<file path="config.mk">
export PLATFORM = ihp-sg13g2
export DESIGN_NAME = fir_tap_scheduler_flat
export DESIGN_NICKNAME = d
export VERILOG_FILES = /design/src/rtl/fir_tap_scheduler_if.sv /design/src/rtl/fir_tap_scheduler.sv /design/src/flat_wrapper.sv
export SDC_FILE = /design/constraint.sdc
export NUM_CORES = 1
export LEC_CHECK = 0
export ABC_AREA = 0
export ABC_CLOCK_PERIOD_IN_PS = 1300
export BUFFER_PORTS_ARGS = -buffer_cell sg13g2_buf_1
export CAP_MARGIN = 0
export CORE_ASPECT_RATIO = 0.9
export CORE_MARGIN = 24
export CORE_UTILIZATION = 43
export DETAILED_ROUTE_END_ITERATION = 10
export PLACE_DENSITY = 0.77
export SKIP_CTS_REPAIR_TIMING = 1
export SYNTH_ARGS = -nofsm -noshare
export SYNTH_HDL_FRONTEND = slang
export SYNTH_SLANG_ARGS = --single-unit
</file>
<file path="constraint.sdc">
create_clock -name iClk_12M -period 1.3 [get_ports iClk_12M]
set_input_delay 0.065 -clock iClk_12M [delete_from_list [all_inputs] [get_ports iClk_12M]]
set_output_delay 0.065 -clock iClk_12M [all_outputs]
set_load 0.03 [all_outputs]
</file>
<file path="src/rtl/fir_tap_scheduler_if.sv">
// ---------------------------------------------------------------------------
// fir_tap_scheduler_if
//   Groups the host coefficient-write handshake and the coefficient RAM port
//   of the FIR tap scheduler.
//
//   Host side (driven by master, sampled by slave):
//     iCoeffUpdReq   level request to enter coefficient-load mode
//     iCoeffWrValid  coefficient write valid
//     iCoeffWrAddr   coefficient RAM write address
//     iCoeffWrData   signed coefficient write data
//   Scheduler side (driven by slave):
//     oCoeffWrReady  scheduler is in coefficient-load mode
//     oCsnRam        RAM chip select, active-low
//     oWrnRam        RAM write enable, active-low
//     oAddrRam       RAM address
//     oWrDtRam       RAM write data
// ---------------------------------------------------------------------------
interface fir_tap_scheduler_if;
  logic               iCoeffUpdReq;
  logic               iCoeffWrValid;
  logic [3:0]         iCoeffWrAddr;
  logic signed [15:0] iCoeffWrData;
  logic               oCoeffWrReady;
  logic               oCsnRam;
  logic               oWrnRam;
  logic [3:0]         oAddrRam;
  logic signed [15:0] oWrDtRam;

  // The scheduler itself.
  modport slave (
    input  iCoeffUpdReq, iCoeffWrValid, iCoeffWrAddr, iCoeffWrData,
    output oCoeffWrReady, oCsnRam, oWrnRam, oAddrRam, oWrDtRam
  );

  // The host / environment.
  modport master (
    output iCoeffUpdReq, iCoeffWrValid, iCoeffWrAddr, iCoeffWrData,
    input  oCoeffWrReady, oCsnRam, oWrnRam, oAddrRam, oWrDtRam
  );
endinterface

</file>
<file path="src/rtl/fir_tap_scheduler.sv">
// ---------------------------------------------------------------------------
// fir_tap_scheduler
//   Sequences one FIR output sample per input strobe: clears the accumulator,
//   walks the coefficient RAM for N taps, and steers the registered multiplier
//   and accumulator enables so each product lands two cycles after its
//   address. Between samples the host may load coefficients through a
//   same-cycle pass-through onto the RAM port.
//
//   Ports:
//     iClk_12M        12 MHz clock, rising edge
//     iRst            synchronous active-high reset
//     iEnSample_600k  one-cycle sample strobe
//     iNumTaps        configured tap count (0 -> 1, >16 -> 16)
//     bus             host write handshake + coefficient RAM port (slave)
//     oTapSel         delay-line tap select, aligned with RAM read data
//     oEnMul          multiplier enable
//     oClrAcc         accumulator clear
//     oEnAcc          accumulator enable
//     oOutValid       one-cycle pulse: accumulator holds a final sample
//     oBusy           high outside IDLE and LOAD
//     oOverrun        sticky: a strobe arrived when it could not be taken
//
//   Latency is N+4 cycles from strobe to oOutValid:
//     CLEAR(1) + MAC(N) + DRAIN(2) + DONE(1).
// ---------------------------------------------------------------------------
module fir_tap_scheduler (
  input  logic                 iClk_12M,
  input  logic                 iRst,
  input  logic                 iEnSample_600k,
  input  logic [4:0]           iNumTaps,
  fir_tap_scheduler_if.slave   bus,
  output logic [3:0]           oTapSel,
  output logic                 oEnMul,
  output logic                 oClrAcc,
  output logic                 oEnAcc,
  output logic                 oOutValid,
  output logic                 oBusy,
  output logic                 oOverrun
);

  typedef enum logic [2:0] {
    S_IDLE,
    S_LOAD,
    S_CLEAR,
    S_MAC,
    S_DRAIN,
    S_DONE
  } state_e;

  state_e     state_q;
  logic [4:0] n_q;          // effective tap count, frozen for the sample
  logic [3:0] k_q;          // tap counter; doubles as the MAC read address
  logic       drain_q;      // second DRAIN cycle marker
  logic       csn_q;        // RAM select during MAC reads
  logic       en_mul_q;
  logic [3:0] tap_sel_q;
  logic       en_acc_q;
  logic       clr_acc_q;
  logic       out_valid_q;
  logic       busy_q;
  logic       overrun_q;

  function automatic logic [4:0] sat_taps(input logic [4:0] taps);
    if (taps == 5'd0)       return 5'd1;
    else if (taps > 5'd16)  return 5'd16;
    else                    return taps;
  endfunction

  // NOTE: sequential state uses non-blocking assignments so every register
  // samples pre-edge values regardless of statement order.
  always_ff @(posedge iClk_12M) begin
    if (iRst) begin
      state_q     <= S_IDLE;
      n_q         <= 5'd1;
      k_q         <= 4'd0;
      drain_q     <= 1'b0;
      csn_q       <= 1'b1;
      en_mul_q    <= 1'b0;
      tap_sel_q   <= 4'd0;
      en_acc_q    <= 1'b0;
      clr_acc_q   <= 1'b0;
      out_valid_q <= 1'b0;
      busy_q      <= 1'b0;
      overrun_q   <= 1'b0;
    end else begin
      // Read pipeline: an address issued this cycle yields RAM data (and the
      // multiplier operand select) next cycle, and a product the cycle after.
      en_mul_q    <= (state_q == S_MAC);
      tap_sel_q   <= (state_q == S_MAC) ? k_q : 4'd0;
      en_acc_q    <= en_mul_q;
      clr_acc_q   <= 1'b0;
      out_valid_q <= 1'b0;

      // Only IDLE can accept a strobe; anywhere else it is lost.
      if (iEnSample_600k && (state_q != S_IDLE))
        overrun_q <= 1'b1;

      case (state_q)
        S_IDLE: begin
          // The sample strobe has priority over a pending load request.
          if (iEnSample_600k) begin
            state_q   <= S_CLEAR;
            n_q       <= sat_taps(iNumTaps);
            clr_acc_q <= 1'b1;
            busy_q    <= 1'b1;
          end else if (bus.iCoeffUpdReq) begin
            state_q <= S_LOAD;
          end
        end

        S_LOAD: begin
          if (!bus.iCoeffUpdReq)
            state_q <= S_IDLE;
        end

        S_CLEAR: begin
          state_q <= S_MAC;
          k_q     <= 4'd0;
          csn_q   <= 1'b0;
        end

        S_MAC: begin
          if ({1'b0, k_q} == (n_q - 5'd1)) begin
            state_q <= S_DRAIN;
            k_q     <= 4'd0;
            csn_q   <= 1'b1;
            drain_q <= 1'b0;
          end else begin
            k_q <= k_q + 4'd1;
          end
        end

        S_DRAIN: begin
          if (drain_q) begin
            state_q     <= S_DONE;
            out_valid_q <= 1'b1;
          end else begin
            drain_q <= 1'b1;
          end
        end

        S_DONE: begin
          state_q <= S_IDLE;
          busy_q  <= 1'b0;
        end

        default: state_q <= S_IDLE;
      endcase
    end
  end

  // RAM port: registered read control during MAC, combinational pass-through
  // of host writes during LOAD so a write lands in the cycle it is presented.
  // NOTE: every output gets a default first so always_comb cannot infer a latch.
  always_comb begin
    bus.oCoeffWrReady = (state_q == S_LOAD);
    bus.oCsnRam       = csn_q;
    bus.oWrnRam       = 1'b1;
    bus.oAddrRam      = k_q;
    bus.oWrDtRam      = 16'sd0;
    if ((state_q == S_LOAD) && bus.iCoeffWrValid) begin
      bus.oCsnRam  = 1'b0;
      bus.oWrnRam  = 1'b0;
      bus.oAddrRam = bus.iCoeffWrAddr;
      bus.oWrDtRam = bus.iCoeffWrData;
    end
  end

  assign oTapSel   = tap_sel_q;
  assign oEnMul    = en_mul_q;
  assign oClrAcc   = clr_acc_q;
  assign oEnAcc    = en_acc_q;
  assign oOutValid = out_valid_q;
  assign oBusy     = busy_q;
  assign oOverrun  = overrun_q;

endmodule

</file>
<file path="src/flat_wrapper.sv">
// flat-port wrapper written by rule: the top's interface ports become plain ports
module fir_tap_scheduler_flat 
  (iClk_12M, iRst, iEnSample_600k, iNumTaps, oTapSel, oEnMul, oClrAcc, oEnAcc, oOutValid, oBusy, oOverrun, bus_iCoeffUpdReq, bus_iCoeffWrValid, bus_iCoeffWrAddr, bus_iCoeffWrData, bus_oCoeffWrReady, bus_oCsnRam, bus_oWrnRam, bus_oAddrRam, bus_oWrDtRam);
  fir_tap_scheduler_if bus_i ();
  input  logic iClk_12M;
  input  logic iRst;
  input  logic iEnSample_600k;
  input  logic [4:0] iNumTaps;
  output logic [3:0] oTapSel;
  output logic oEnMul;
  output logic oClrAcc;
  output logic oEnAcc;
  output logic oOutValid;
  output logic oBusy;
  output logic oOverrun;
  input wire logic [$bits(bus_i.iCoeffUpdReq)-1:0] bus_iCoeffUpdReq;
  input wire logic [$bits(bus_i.iCoeffWrValid)-1:0] bus_iCoeffWrValid;
  input wire logic [$bits(bus_i.iCoeffWrAddr)-1:0] bus_iCoeffWrAddr;
  input wire logic [$bits(bus_i.iCoeffWrData)-1:0] bus_iCoeffWrData;
  output wire logic [$bits(bus_i.oCoeffWrReady)-1:0] bus_oCoeffWrReady;
  output wire logic [$bits(bus_i.oCsnRam)-1:0] bus_oCsnRam;
  output wire logic [$bits(bus_i.oWrnRam)-1:0] bus_oWrnRam;
  output wire logic [$bits(bus_i.oAddrRam)-1:0] bus_oAddrRam;
  output wire logic [$bits(bus_i.oWrDtRam)-1:0] bus_oWrDtRam;
  assign bus_i.iCoeffUpdReq = bus_iCoeffUpdReq;
  assign bus_i.iCoeffWrValid = bus_iCoeffWrValid;
  assign bus_i.iCoeffWrAddr = bus_iCoeffWrAddr;
  assign bus_i.iCoeffWrData = bus_iCoeffWrData;
  assign bus_oCoeffWrReady = bus_i.oCoeffWrReady;
  assign bus_oCsnRam = bus_i.oCsnRam;
  assign bus_oWrnRam = bus_i.oWrnRam;
  assign bus_oAddrRam = bus_i.oAddrRam;
  assign bus_oWrDtRam = bus_i.oWrDtRam;
  fir_tap_scheduler u_core (.iClk_12M(iClk_12M), .iRst(iRst), .iEnSample_600k(iEnSample_600k), .iNumTaps(iNumTaps), .bus(bus_i), .oTapSel(oTapSel), .oEnMul(oEnMul), .oClrAcc(oClrAcc), .oEnAcc(oEnAcc), .oOutValid(oOutValid), .oBusy(oBusy), .oOverrun(oOverrun));
endmodule
</file>
Yosys cells after proc, flatten, opt, wreduce, memory -nomap -nowiden
Cells that the tools add are included.
{"block": "classes", "reduce_logical": 16, "eq_ne": 11, "n_bitwise": 3, "n_lt_le_gt_ge": 1, "addsub": 2, "n_mux": 22}
{"op": "16-bit two-way mux", "count": 1}
{"op": "3-bit two-way mux", "count": 5}
{"op": "3-bit one-hot mux with 5 select lines", "count": 1}
{"op": "5-bit two-way mux", "count": 2}
{"op": "4-bit two-way mux", "count": 2}
{"op": "4-bit one-hot mux with 2 select lines", "count": 1}
{"op": "2-bit AND reduction", "count": 4}
{"op": "1-bit two-way mux", "count": 7}
{"op": "3-bit by 2-bit equality test with 1-bit output, second input constant", "count": 2}
{"op": "3-bit equality test, second input constant", "count": 2}
{"op": "2-bit inequality test, second input constant", "count": 3}
{"op": "1-bit one-hot mux with 2 select lines", "count": 3}
{"op": "2-bit nonzero test", "count": 3}
{"op": "2-bit OR reduction", "count": 3}
{"op": "4-bit by 5-bit equality test with 1-bit output", "count": 1}
{"op": "5-bit greater-than comparator, second input constant", "count": 1}
{"op": "5-bit zero test", "count": 1}
{"op": "5-bit by 1-bit subtractor with 5-bit output, second input constant", "count": 1}
{"op": "4-bit by 1-bit adder with 4-bit output, second input constant", "count": 1}
{"op": "4-bit AND reduction", "count": 1}
{"op": "3-bit by 1-bit equality test with 1-bit output, second input constant", "count": 1}
{"op": "3-bit zero test", "count": 1}
{"op": "3-bit inequality test, second input constant", "count": 1}
{"op": "1-bit NOT", "count": 3}
{"op": "3 further kinds", "count": 4}
{"block": "totals", "wordCells": 67, "input_bits": 30, "regBits": 24, "output_inout_bits": 33}

Logic depth before layout (Yosys ltp)
Gate-level depths: netlist of the first run.
{"block": "depth", "depth_word": 4, "mapped_depth": 6, "mapped_depth_nobuf": 5}

Worst setup path before layout of the first run
OpenSTA, ideal clock, no wires.
{"block": "synth_timing", "path_type": "register -> output", "from": "register u_core.state_q[0]", "to": "output bus_oAddrRam[0]", "n_path_buf": 2, "slack_ps": 208, "stages_incl_launch_ff": 7, "arrival_ps": 1027, "t_required_ps": 1235, "cell_sequence": "dfrbpq_1 > inv_2 > nor3_2 > and2_1 > buf_8 > buf_8 > o21ai_1"}
{"block": "synth_via", "elab_chain_cells": 3}
{"element": "start, declared", "line_no": "fir_tap_scheduler.sv:50", "rtl": "state_e state_q;"}
{"element": "start signal, assigned", "line_no": "fir_tap_scheduler.sv:73", "rtl": "state_q <= S_IDLE;"}
{"element": "start signal, assigned", "line_no": "fir_tap_scheduler.sv:102", "rtl": "state_q <= S_CLEAR;"}
{"element": "start signal, assigned", "line_no": "fir_tap_scheduler.sv:107", "rtl": "state_q <= S_LOAD;"}
{"element": "3-bit by 1-bit equality test with 1-bit output"}
{"element": "named net bus_oCoeffWrReady", "line_no": "flat_wrapper.sv:20", "rtl": "output wire logic [$bits(bus_i.oCoeffWrReady)-1:0] bus_oCoeffWrReady;"}
{"element": "1-bit logical AND", "line_no": "fir_tap_scheduler.sv:161", "rtl": "if ((state_q == S_LOAD) && bus.iCoeffWrValid) begin"}
{"element": "4-bit two-way mux", "line_no": "fir_tap_scheduler.sv:161"}
{"element": "end, declared", "line_no": "flat_wrapper.sv:23", "rtl": "output wire logic [$bits(bus_i.oAddrRam)-1:0] bus_oAddrRam;"}
The timed path passes the listed nets, and every way through them passes these cells.

Final worst setup path of the first run
{"block": "layout_timing", "from": "register u_core.state_q[2]", "to": "output bus_oAddrRam[1]"}
{"block": "layout_via", "elab_chain_cells": 3}
{"element": "3-bit by 1-bit equality test with 1-bit output", "line_no": "fir_tap_scheduler.sv:161"}
{"element": "1-bit logical AND", "line_no": "fir_tap_scheduler.sv:161"}
{"element": "4-bit two-way mux", "line_no": "fir_tap_scheduler.sv:161"}
Every way passes these cells.

==> results of run 1 <==
-- registers in the layout, summed over array words and instances, names as in the netlist --
name and cells:
u_core.oTapSel 4, u_core.drain_q 1, u_core.state_q 3, u_core.oEnAcc 1, u_core.csn_q 1, u_core.oEnMul 1, u_core.oClrAcc 1, u_core.k_q 4
u_core.oBusy 1, u_core.n_q 5, u_core.oOutValid 1, u_core.oOverrun 1
-- per-stage QoR --
step / utilization (%) / total power, mW / TNS [ns] / cell area (sq um)
4_1_cts: 57.8 / 1.81 / -0.0439 / 3130
3_5_place_dp: 56.5 / 1.51 / 0 / 3060
5_1_grt: 58.5 / 1.89 / 0 / 3170
2_1_floorplan: - / 1.41 / 0 / 2630
6_report: 58.5 / 1.81 / 0 / 3170
3_3_place_gp: 56.5 / 1.50 / 0 / 3060
-- worst paths after layout --
kind | depth (start not counted) | to | startpoint | slack, ns
setup / recovery | 5 | bus_oAddrRam[1] | u_core.state_q[2] | 0.11
hold / removal | 3 | u_core.n_q[4] | iNumTaps[4] | 0.07
setup reg to reg | 5 | u_core.state_q[2] | u_core.k_q[1] | 0.21
hold reg to reg | 1 | u_core.oEnAcc | u_core.oEnMul | 0.27
-- power by group through the flow --
stage	logic, mW	registers [mW]	clock network (mW)
after global placement	0.396	1.11	0
after CTS	0.403	1.10	0.306
after floorplan	0.283	1.12	0
final	0.413	1.10	0.294
after global routing	0.456	1.10	0.332
after detailed placement	0.401	1.11	0
-- logic make-up after synthesis --
kind of cell / count (synthesis)
flip-flops: 24
XOR/XNOR: 4
AND/OR/NAND/NOR: 76
multiplexers: 2
other: 1
AO/OA/AOI/OAI: 35
buffers and inverters: 14
-- worst max-delay path: stages, from the launching register on --
cell      delay, ns
dfrbpq_1       0.24
nor3_2         0.12
and2_2         0.16
buf_1          0.11
mux2_2         0.18
buf_2          0.11
-- layout by cell type (no fill, tap or decap) --
master     n
a21o_1     3
a21oi_1   11
a21oi_2    1
a221oi_1   3
and2_1    21
and2_2     1
buf_1     68
buf_2      8
buf_4      5
dfrbpq_1  24
inv_1      6
inv_2      1
mux2_1     1
mux2_2     1
nand2_1   10
nand2_2    1
nand2b_1   5
nand3_1    4
nand3b_1   4
nor2_1     8
nor2_2     1
nor2b_1    7
nor3_1     9
nor3_2     2
nor4_1     1
o21ai_1   17
or2_1      1
or3_1      1
tiehi     24
xnor2_1    2
xor2_1     2
-- metal layers --
metal | part of all wire [%] | routed length, microns | up-vias | global-route usage, %
Metal2 | 50 | 2860 | 537 | 12.1
Metal3 | 48 | 2720 | 28 | 8.42
Metal4 | 2.0 | 115 | 0 | 0
Metal5 | 0 | 0 | - | 0
Metal1 | - | - | 719 | -
-- cell type report --
type | instances | area share (%)
inverter | 7 | 1.26
clock buffer | 5 | 2.29
multi-input combinational | 117 | 36.0
tie | 24 | 5.49
sequential | 24 | 37.1
timing repair buffer | 76 | 17.8
==> flow_summary.yaml, run 1 <==
status:
  status: "completed"
drt:
  drcViolationCount: 0
  routed_wl_microns: 5700
  vias: 1284
  drt_first_pass_iters: 4
  wl_per_cell_microns: 22.5
  drt-initial-drc-count: 86
  ant_nets: 0
  vias_per_cell: 5.08
sta:
  rsz0062_at_grt: "false"
  drv_slew: 0
  worst-slew-pin-transition_ns: 0.274
  setup-violations-final: 0
  hold-worst-slack_ns: 0.0686
  max_freq_ghz: 0.842
  finalClockSkew_ns: 0.00495
  slew_headroom_pct: 89.1
  fin_crit_ns: 1.19
  hold_viol: 0
  fin_crit_sh_pct: 91.3
  setup_ws_ns: 0.113
  drv_fanout: 0
synth:
  yosysMostFrequentCell: "dfrbpq_1"
  netlist_instances: 156
  ys_warn_count: 1
  synth_area_sq_mm: 0.00247
  netlist.area_leader.share_pct: 47.7
  yosys.area_share.simple_pct: 28.2
  netlist-cell-type-count: 30
  synth_flop_cell: "dfrbpq_1"
  avgSynthCellArea_sq_um: 15.8
  synthTopCellsByCount: "dfrbpq_1, and2_1, o21ai_1"
  seq_area_frac_synth_pct: 47.7
  yosys_register_bits: 24
  synth_compound_area_share_pct: 14.2
  yosysTopAreaCell: "dfrbpq_1"
  synthMuxAreaShare_pct: 1.55
  yosys-top-cells-area: "dfrbpq_1, and2_1, o21ai_1, a21oi_1, nor3_1"
  synth_comb_area_leader: "simple AND/OR/NAND/NOR gates"
  synth_xor_area_share_pct: 2.35
flow_run:
  maxCapViolCount: 0
place:
  port_buffers: 62
  dp_cells: 245
  dp_hpwl_microns: 4830
  gp_congestion: 0.598
  pre_cts_slack_ns: 0.203
clock_network:
  cts_sinks: 24
  cts_tree: "built"
  clockBufferDepth: 2
  htreeDepth: 2
  cts_made_buffers: 5
  root_buffer: "buf_4"
  clock_latency_ns: 0.19
  clkTransAtPathRegs_ns: 0.04
power:
  power_density_mw_per_mm2: 569
  p_sw_uw: 453
  pwr-share-seq_pct: 60.8
  p_clk_share_pct: 16.3
  p_int_mw: 1.35
  swShare_pct: 25.1
  leakage_nw: 148
  comb_power_share_pct: 22.9
  peakVddDrop_mv: 4.90
finish:
  finalNonFillerCells: 253
  fill_cells: 331
  synthToLayoutAreaGrowth_pct: 28.6
  seq_area_sq_mm: 0.00118
  n_antenna_cell: 0
  multiInputGateArea_sq_mm: 0.00114
  drive_above_1_share_pct: 8.30
  final_nets: 285
setup_path:
  cp.required_ns: 1.24
  startpoint_type: "register"
  end_kind: "output pin"
  crit_path_max_fanout: 8
  crit_arrival_ns: 1.12
  path_class: "reg -> out"
die:
  rows: 18
  die_w_microns: 128
  die_h_microns: 120
  pin_count: 63
  coreArea_sq_mm: 0.00542
  nWellTaps: 0
  initial_core_util_pct: 45.5
  die_area_sq_mm: 0.0153
grt:
  gr-total-overflow: 0
  grt_pass1_wl_microns: 8400
  grt_pass1_vias: 1284
  grt_use_total_pct: 5.04
  grt_antenna_before_repair: 0
  grt_start_max_net_pins: 9
hold_path:
  worstHoldPathType: "in -> reg"
No activity file was read; power rests on OpenSTA's default activity.
==> run 2, diff against run 1 <==
--- a/config.mk
+++ b/config.mk
@@ -10,11 +10,10 @@
 export BUFFER_PORTS_ARGS = -buffer_cell sg13g2_buf_1
 export CAP_MARGIN = 0
 export CORE_ASPECT_RATIO = 0.9
-export CORE_MARGIN = 24
 export CORE_UTILIZATION = 43
 export DETAILED_ROUTE_END_ITERATION = 10
 export PLACE_DENSITY = 0.77
-export SKIP_CTS_REPAIR_TIMING = 1
+export REMOVE_ABC_BUFFERS = 1
 export SYNTH_ARGS = -nofsm -noshare
 export SYNTH_HDL_FRONTEND = slang
 export SYNTH_SLANG_ARGS = --single-unit
==> run 2 against run 1 <==
Wire length down 4.3%. Die area down 20%. Fmax down 1.4%. Sequential cell count unchanged. Utilization up 0.35 points. Final area unchanged. Global-route usage up 1.2 points.
==> flow_summary.yaml, run 2 (synthesis results as in run 1) <==
status:
  status: "completed"
finish:
  fill_cells: 310
  n_antenna_cell: 0
  synthToLayoutAreaGrowth_pct: 28.6
  drive_above_1_share_pct: 6.69
  regMostFlops: "u_core.n_q"
  seq_area_sq_mm: 0.00118
  final_nets: 286
  final_common_cell: "buf_1"
  largest_register_ffs: 5
  finalNonFillerCells: 254
  mostFrequentLayoutCells: "buf_1, tiehi, dfrbpq_1"
  multiInputGateArea_sq_mm: 0.00114
clock_network:
  cts_hold_buffers: 0
  cts_made_buffers: 5
  clockBufferDepth: 2
  root_buffer: "buf_4"
  cts_sinks: 24
  clock_latency_ns: 0.19
  clkTransAtPathRegs_ns: 0.04
  cts_tree: "built"
  htreeDepth: 2
hold_path:
  worstHoldStart: "iNumTaps[4]"
  min_to: "u_core.n_q[4]"
  worstHoldPathType: "in -> reg"
  min_delay_path_depth: 3
grt:
  grt_start_max_net_pins: 9
  grt_use_total_pct: 6.27
  gr-total-overflow: 0
  grt_pass1_vias: 1324
  grt_pass1_wl_microns: 8420
  grt_antenna_before_repair: 0
sta:
  hold_viol: 0
  fin_setup_tns_ns: 0
  drv_slew: 0
  setup-violations-final: 0
  hold-worst-slack_ns: 0.0492
  slew_headroom_pct: 90.0
  max_freq_ghz: 0.830
  fin_crit_ns: 1.20
  worst-slew-pin-transition_ns: 0.250
  finalClockSkew_ns: 0.00485
  rsz0062_at_grt: "false"
  drv_fanout: 0
  fin_crit_sh_pct: 92.6
setup_path:
  path_class: "reg -> out"
  end_kind: "output pin"
  cp.required_ns: 1.24
  crit_arrival_ns: 1.14
  startpoint_type: "register"
  slowest_stage: "dfrbpq_2"
  rr_endpoint: "u_core.state_q[2]"
  reg2reg_from: "u_core.k_q[1]"
  r2r_cells: 5
  slowest_delay_ns: 0.23
  rrSetupSlack_ns: 0.17
  crit_path_max_fanout: 8
  crit_chain: "nor3_2 > and2_2 > buf_1 > mux2_2 > buf_1"
  crit_top_cell: "buf_1"
die:
  die_w_microns: 115
  die_h_microns: 107
  pin_count: 63
  die_area_sq_mm: 0.0123
  coreArea_sq_mm: 0.00539
  initial_core_util_pct: 45.8
  rows: 18
  nWellTaps: 0
place:
  dp_cells: 246
  dp_hpwl_microns: 4600
  port_buffers: 62
  gp_congestion: 0.508
power:
  peakVddDrop_mv: 4.13
  pwr-share-seq_pct: 60.7
  swShare_pct: 25.3
  p_sw_uw: 459
  p_int_mw: 1.35
  power_density_mw_per_mm2: 571
  p_clk_share_pct: 16.4
  comb_power_share_pct: 22.9
  leakage_nw: 150
drt:
  ant_nets: 0
  drt-initial-drc-count: 60
  routed_wl_microns: 5460
  drcViolationCount: 0
  vias_per_cell: 5.07
  vias: 1287
  drt_first_pass_iters: 4
  wl_per_cell_microns: 21.5
flow_run:
  maxCapViolCount: 0
-- run 2: changes by cell type in the layout (fill, tap and decap cells not counted), sizes merged --
cell / change
buf: +1
-- run 2: worst max-delay path: cells and delay by family (launching register included) --
family / cells / cell delay, ns
simple gates: 2 / 0.29
buf+inv: 2 / 0.25
flops: 1 / 0.23
mux: 1 / 0.19
-- run 2: what timing repair did --
item	in CTS	in global routing
setup endpoints to repair	9	10
setup buffers	2	1
resized for setup	1	4
pin swaps	1	1
cloned	0	0
-- run 2: layer usage --
layer	vias up	share of wire (%)	GRT usage (%)	wire length, microns
Metal2	549	61	17.1	3320
Metal3	17	38	8.95	2080
Metal1	721	-	-	-
Metal5	-	0	0	0
Metal4	0	1.0	0	57
-- run 2: power by group through the flow --
stage	clock [mW]	combinational (mW)	sequential, mW
6_report	0.298	0.415	1.10
5_1_grt	0.334	0.457	1.10
4_1_cts	0.304	0.412	1.10
3_5_place_dp	0	0.407	1.11
3_3_place_gp	0	0.401	1.11
2_1_floorplan	0	0.249	1.12
-- run 2: worst max path at each step --
stage / startpoint / endpoint / cells past startpoint
after floorplan: u_core.state_q[0] / bus_oAddrRam[3] / 4
after global placement: u_core.state_q[1] / bus_oAddrRam[3] / 5
after detailed placement: u_core.state_q[1] / bus_oAddrRam[3] / 5
after CTS: u_core.state_q[1] / bus_oAddrRam[3] / 5
after global routing: u_core.state_q[0] / bus_oAddrRam[1] / 6
final: u_core.state_q[1] / bus_oAddrRam[1] / 5
-- run 2: final cells by class --
| class | instances | share of cell area, % |
|---|---|---|
| clock buffer | 5 | 2.29 |
| inverter | 7 | 1.26 |
| multi-input combinational | 117 | 36.0 |
| sequential | 24 | 37.2 |
| tie | 24 | 5.49 |
| timing repair buffer | 77 | 17.7 |
-- run 2: stage by stage --
step	utilization (%)	total power, mW	setup slack, ns	instance area, sq um
after floorplan	-	1.37	0.0543	2530
after detailed placement	56.9	1.52	0.160	3070
final	58.9	1.81	0.0956	3170
after global placement	56.9	1.51	0.206	3070
after CTS	58.6	1.81	0.0387	3160
after global routing	58.9	1.89	0.0146	3170
==> run 3, diff against run 2 <==
--- a/config.mk
+++ b/config.mk
@@ -6,13 +6,13 @@
 export NUM_CORES = 1
 export LEC_CHECK = 0
 export ABC_AREA = 0
-export ABC_CLOCK_PERIOD_IN_PS = 1300
+export ABC_CLOCK_PERIOD_IN_PS = 1000
 export BUFFER_PORTS_ARGS = -buffer_cell sg13g2_buf_1
 export CAP_MARGIN = 0
 export CORE_ASPECT_RATIO = 0.9
 export CORE_UTILIZATION = 43
 export DETAILED_ROUTE_END_ITERATION = 10
-export PLACE_DENSITY = 0.77
+export PLACE_DENSITY = 0.8
 export REMOVE_ABC_BUFFERS = 1
 export SYNTH_ARGS = -nofsm -noshare
 export SYNTH_HDL_FRONTEND = slang
==> constraint.sdc (replaced) <==
create_clock -name iClk_12M -period 1 [get_ports iClk_12M]
set_input_delay 0.05 -clock iClk_12M [delete_from_list [all_inputs] [get_ports iClk_12M]]
set_output_delay 0.05 -clock iClk_12M [all_outputs]
set_load 0.03 [all_outputs]
==> run 3 against run 2 <==
The run now ends with setup timing unresolved. Via count up 7.8%. Hold slack better by 0.0014 ns. Clock power up 27%. Combinational power up 82%. Power up 41%. Global-route usage up 0.71 points. Critical path type unchanged. Largest cell class unchanged. First-iteration DRC count up 150%. Final area up 19%. Worst setup slack worse by 0.18 ns.
==> flow_summary.yaml, run 3 (synthesis results as in run 1) <==
status:
  status: "finished with violations"
  violations: "setup timing"
drt:
  dr_wl_metal4_microns: 133
  drcViolationCount: 0
  highest_layer: "Metal5"
  ant_nets: 0
  vias: 1388
  metal2_length_microns: 3010
  metal3WireLength_microns: 3020
  routed_wl_microns: 6180
  vias_per_cell: 5.14
  drt-initial-drc-count: 149
  drt_first_pass_iters: 4
  wl_per_cell_microns: 22.9
place:
  dp_cells: 258
  placed_area_sq_mm: 0.00321
  pre_cts_slack_ns: 0.0229
  dp_hpwl_microns: 4710
  gp_congestion: 0.496
  port_buffers: 62
setup_path:
  crit_path_max_fanout: 8
  reg2reg_from: "u_core.k_q[1]"
  rr_endpoint: "u_core.k_q[3]"
  startpoint_type: "register"
  path_class: "reg -> out"
  crit_arrival_ns: 1.03
  end_kind: "output pin"
  cp.required_ns: 0.95
  rrSetupSlack_ns: 0.02
  r2r_cells: 6
sta:
  finalClockSkew_ns: 0.00493
  setup-violations-final: 18
  rsz0062_at_grt: "true"
  fin_crit_sh_pct: 108
  fin_setup_tns_ns: -1.12
  fin_crit_ns: 1.08
  hold_viol: 0
  worst-slew-pin-transition_ns: 0.211
  drv_slew: 0
  setup_ws_ns: -0.0828
  drv_fanout: 0
  max_freq_ghz: 0.924
  slew_headroom_pct: 91.6
finish:
  n_antenna_cell: 0
  mostFrequentLayoutCells: "buf_1, tiehi, buf_8"
  largest_register_ffs: 5
  final_nets: 302
  fin_area_sq_mm: 0.00376
  synthToLayoutAreaGrowth_pct: 52.6
  fill_cells: 273
  seq_area_sq_mm: 0.00119
  finalNonFillerCells: 270
  regMostFlops: "u_core.n_q"
  multiInputGateArea_sq_mm: 0.00116
  final_common_cell: "buf_1"
  utilization_pct: 69.8
  drive_above_1_share_pct: 23.0
clock_network:
  clkTransAtPathRegs_ns: 0.05
  cts_made_buffers: 5
  htreeDepth: 2
  clockBufferDepth: 2
  clock_latency_ns: 0.19
  root_buffer: "buf_4"
  cts_tree: "built"
  cts_sinks: 24
hold_path:
  worstHoldStart: "iNumTaps[1]"
  min_delay_path_depth: 3
  worstHoldPathType: "in -> reg"
  min_to: "u_core.n_q[1]"
die:
  die_area_sq_mm: 0.0123
  rows: 18
  die_w_microns: 115
  initial_core_util_pct: 45.8
  die_h_microns: 107
  coreArea_sq_mm: 0.00539
  nWellTaps: 0
  pin_count: 63
power:
  power_density_mw_per_mm2: 681
  peakVddDrop_mv: 6.88
  leakage_nw: 131
grt:
  grt_use_total_pct: 6.98
  grt_pass1_vias: 1454
  grt_pass1_wl_microns: 9320
  grt_antenna_before_repair: 0
  grt_start_max_net_pins: 9
  gr-total-overflow: 0
flow_run:
  maxCapViolCount: 0
[run 3: layout make-up]
type | count | area share (%)
multi-input combinational | 117 | 30.9
clock buffer | 5 | 1.93
inverter | 7 | 1.21
tie | 24 | 4.63
sequential | 24 | 31.7
timing repair buffer | 93 | 29.7
[run 3: timing repair]
action	CTS	global route
pin swaps	15	11
resized for setup	61	27
hold buffers	0	0
setup endpoints to repair	22	31
setup buffers	1	6
[run 3: power by group]
group | internal [mW] | total (mW) | switching (mW)
Combinational | 0.357 | 0.754 | 0.397
Clock | 0.184 | 0.379 | 0.195
Sequential | 1.39 | 1.43 | 0.0359
[run 3: per-stage QoR]
step | hold WS (ns) | total power, mW
after detailed placement | 0.248 | 2.01
after CTS | 0.0411 | 2.50
after global routing | 0.0395 | 2.68
final | 0.0505 | 2.56
after global placement | 0.226 | 2.00
after floorplan | 0.103 | 1.78
[run 3: critical path, cell delays in order (launching register included)]
cell and delay [ns]:
dfrbpq_2 0.20, inv_2 0.03, nor3_2 0.10, and2_2 0.15, buf_8 0.09, mux2_2 0.18
buf_8 0.09
[run 3: worst max path at each step]
stage	start	end	cells past startpoint	slack (ns)
after floorplan	u_core.state_q[0]	bus_oAddrRam[3]	4	-0.23
after CTS	u_core.state_q[0]	bus_oAddrRam[1]	6	-0.08
after global placement	u_core.state_q[2]	bus_oWrDtRam[1]	6	0.06
after global routing	u_core.state_q[0]	bus_oAddrRam[1]	6	-0.16
final	u_core.state_q[0]	bus_oAddrRam[1]	6	-0.08
after detailed placement	u_core.state_q[0]	bus_oWrDtRam[6]	7	0.02
[run 3: metal layers]
metal / vias up / GRT usage, %
Metal1: 753 / -
Metal2: 613 / 17.6
Metal3: 20 / 10.9
Metal4: 2 / 0.275
Metal5: - / 0
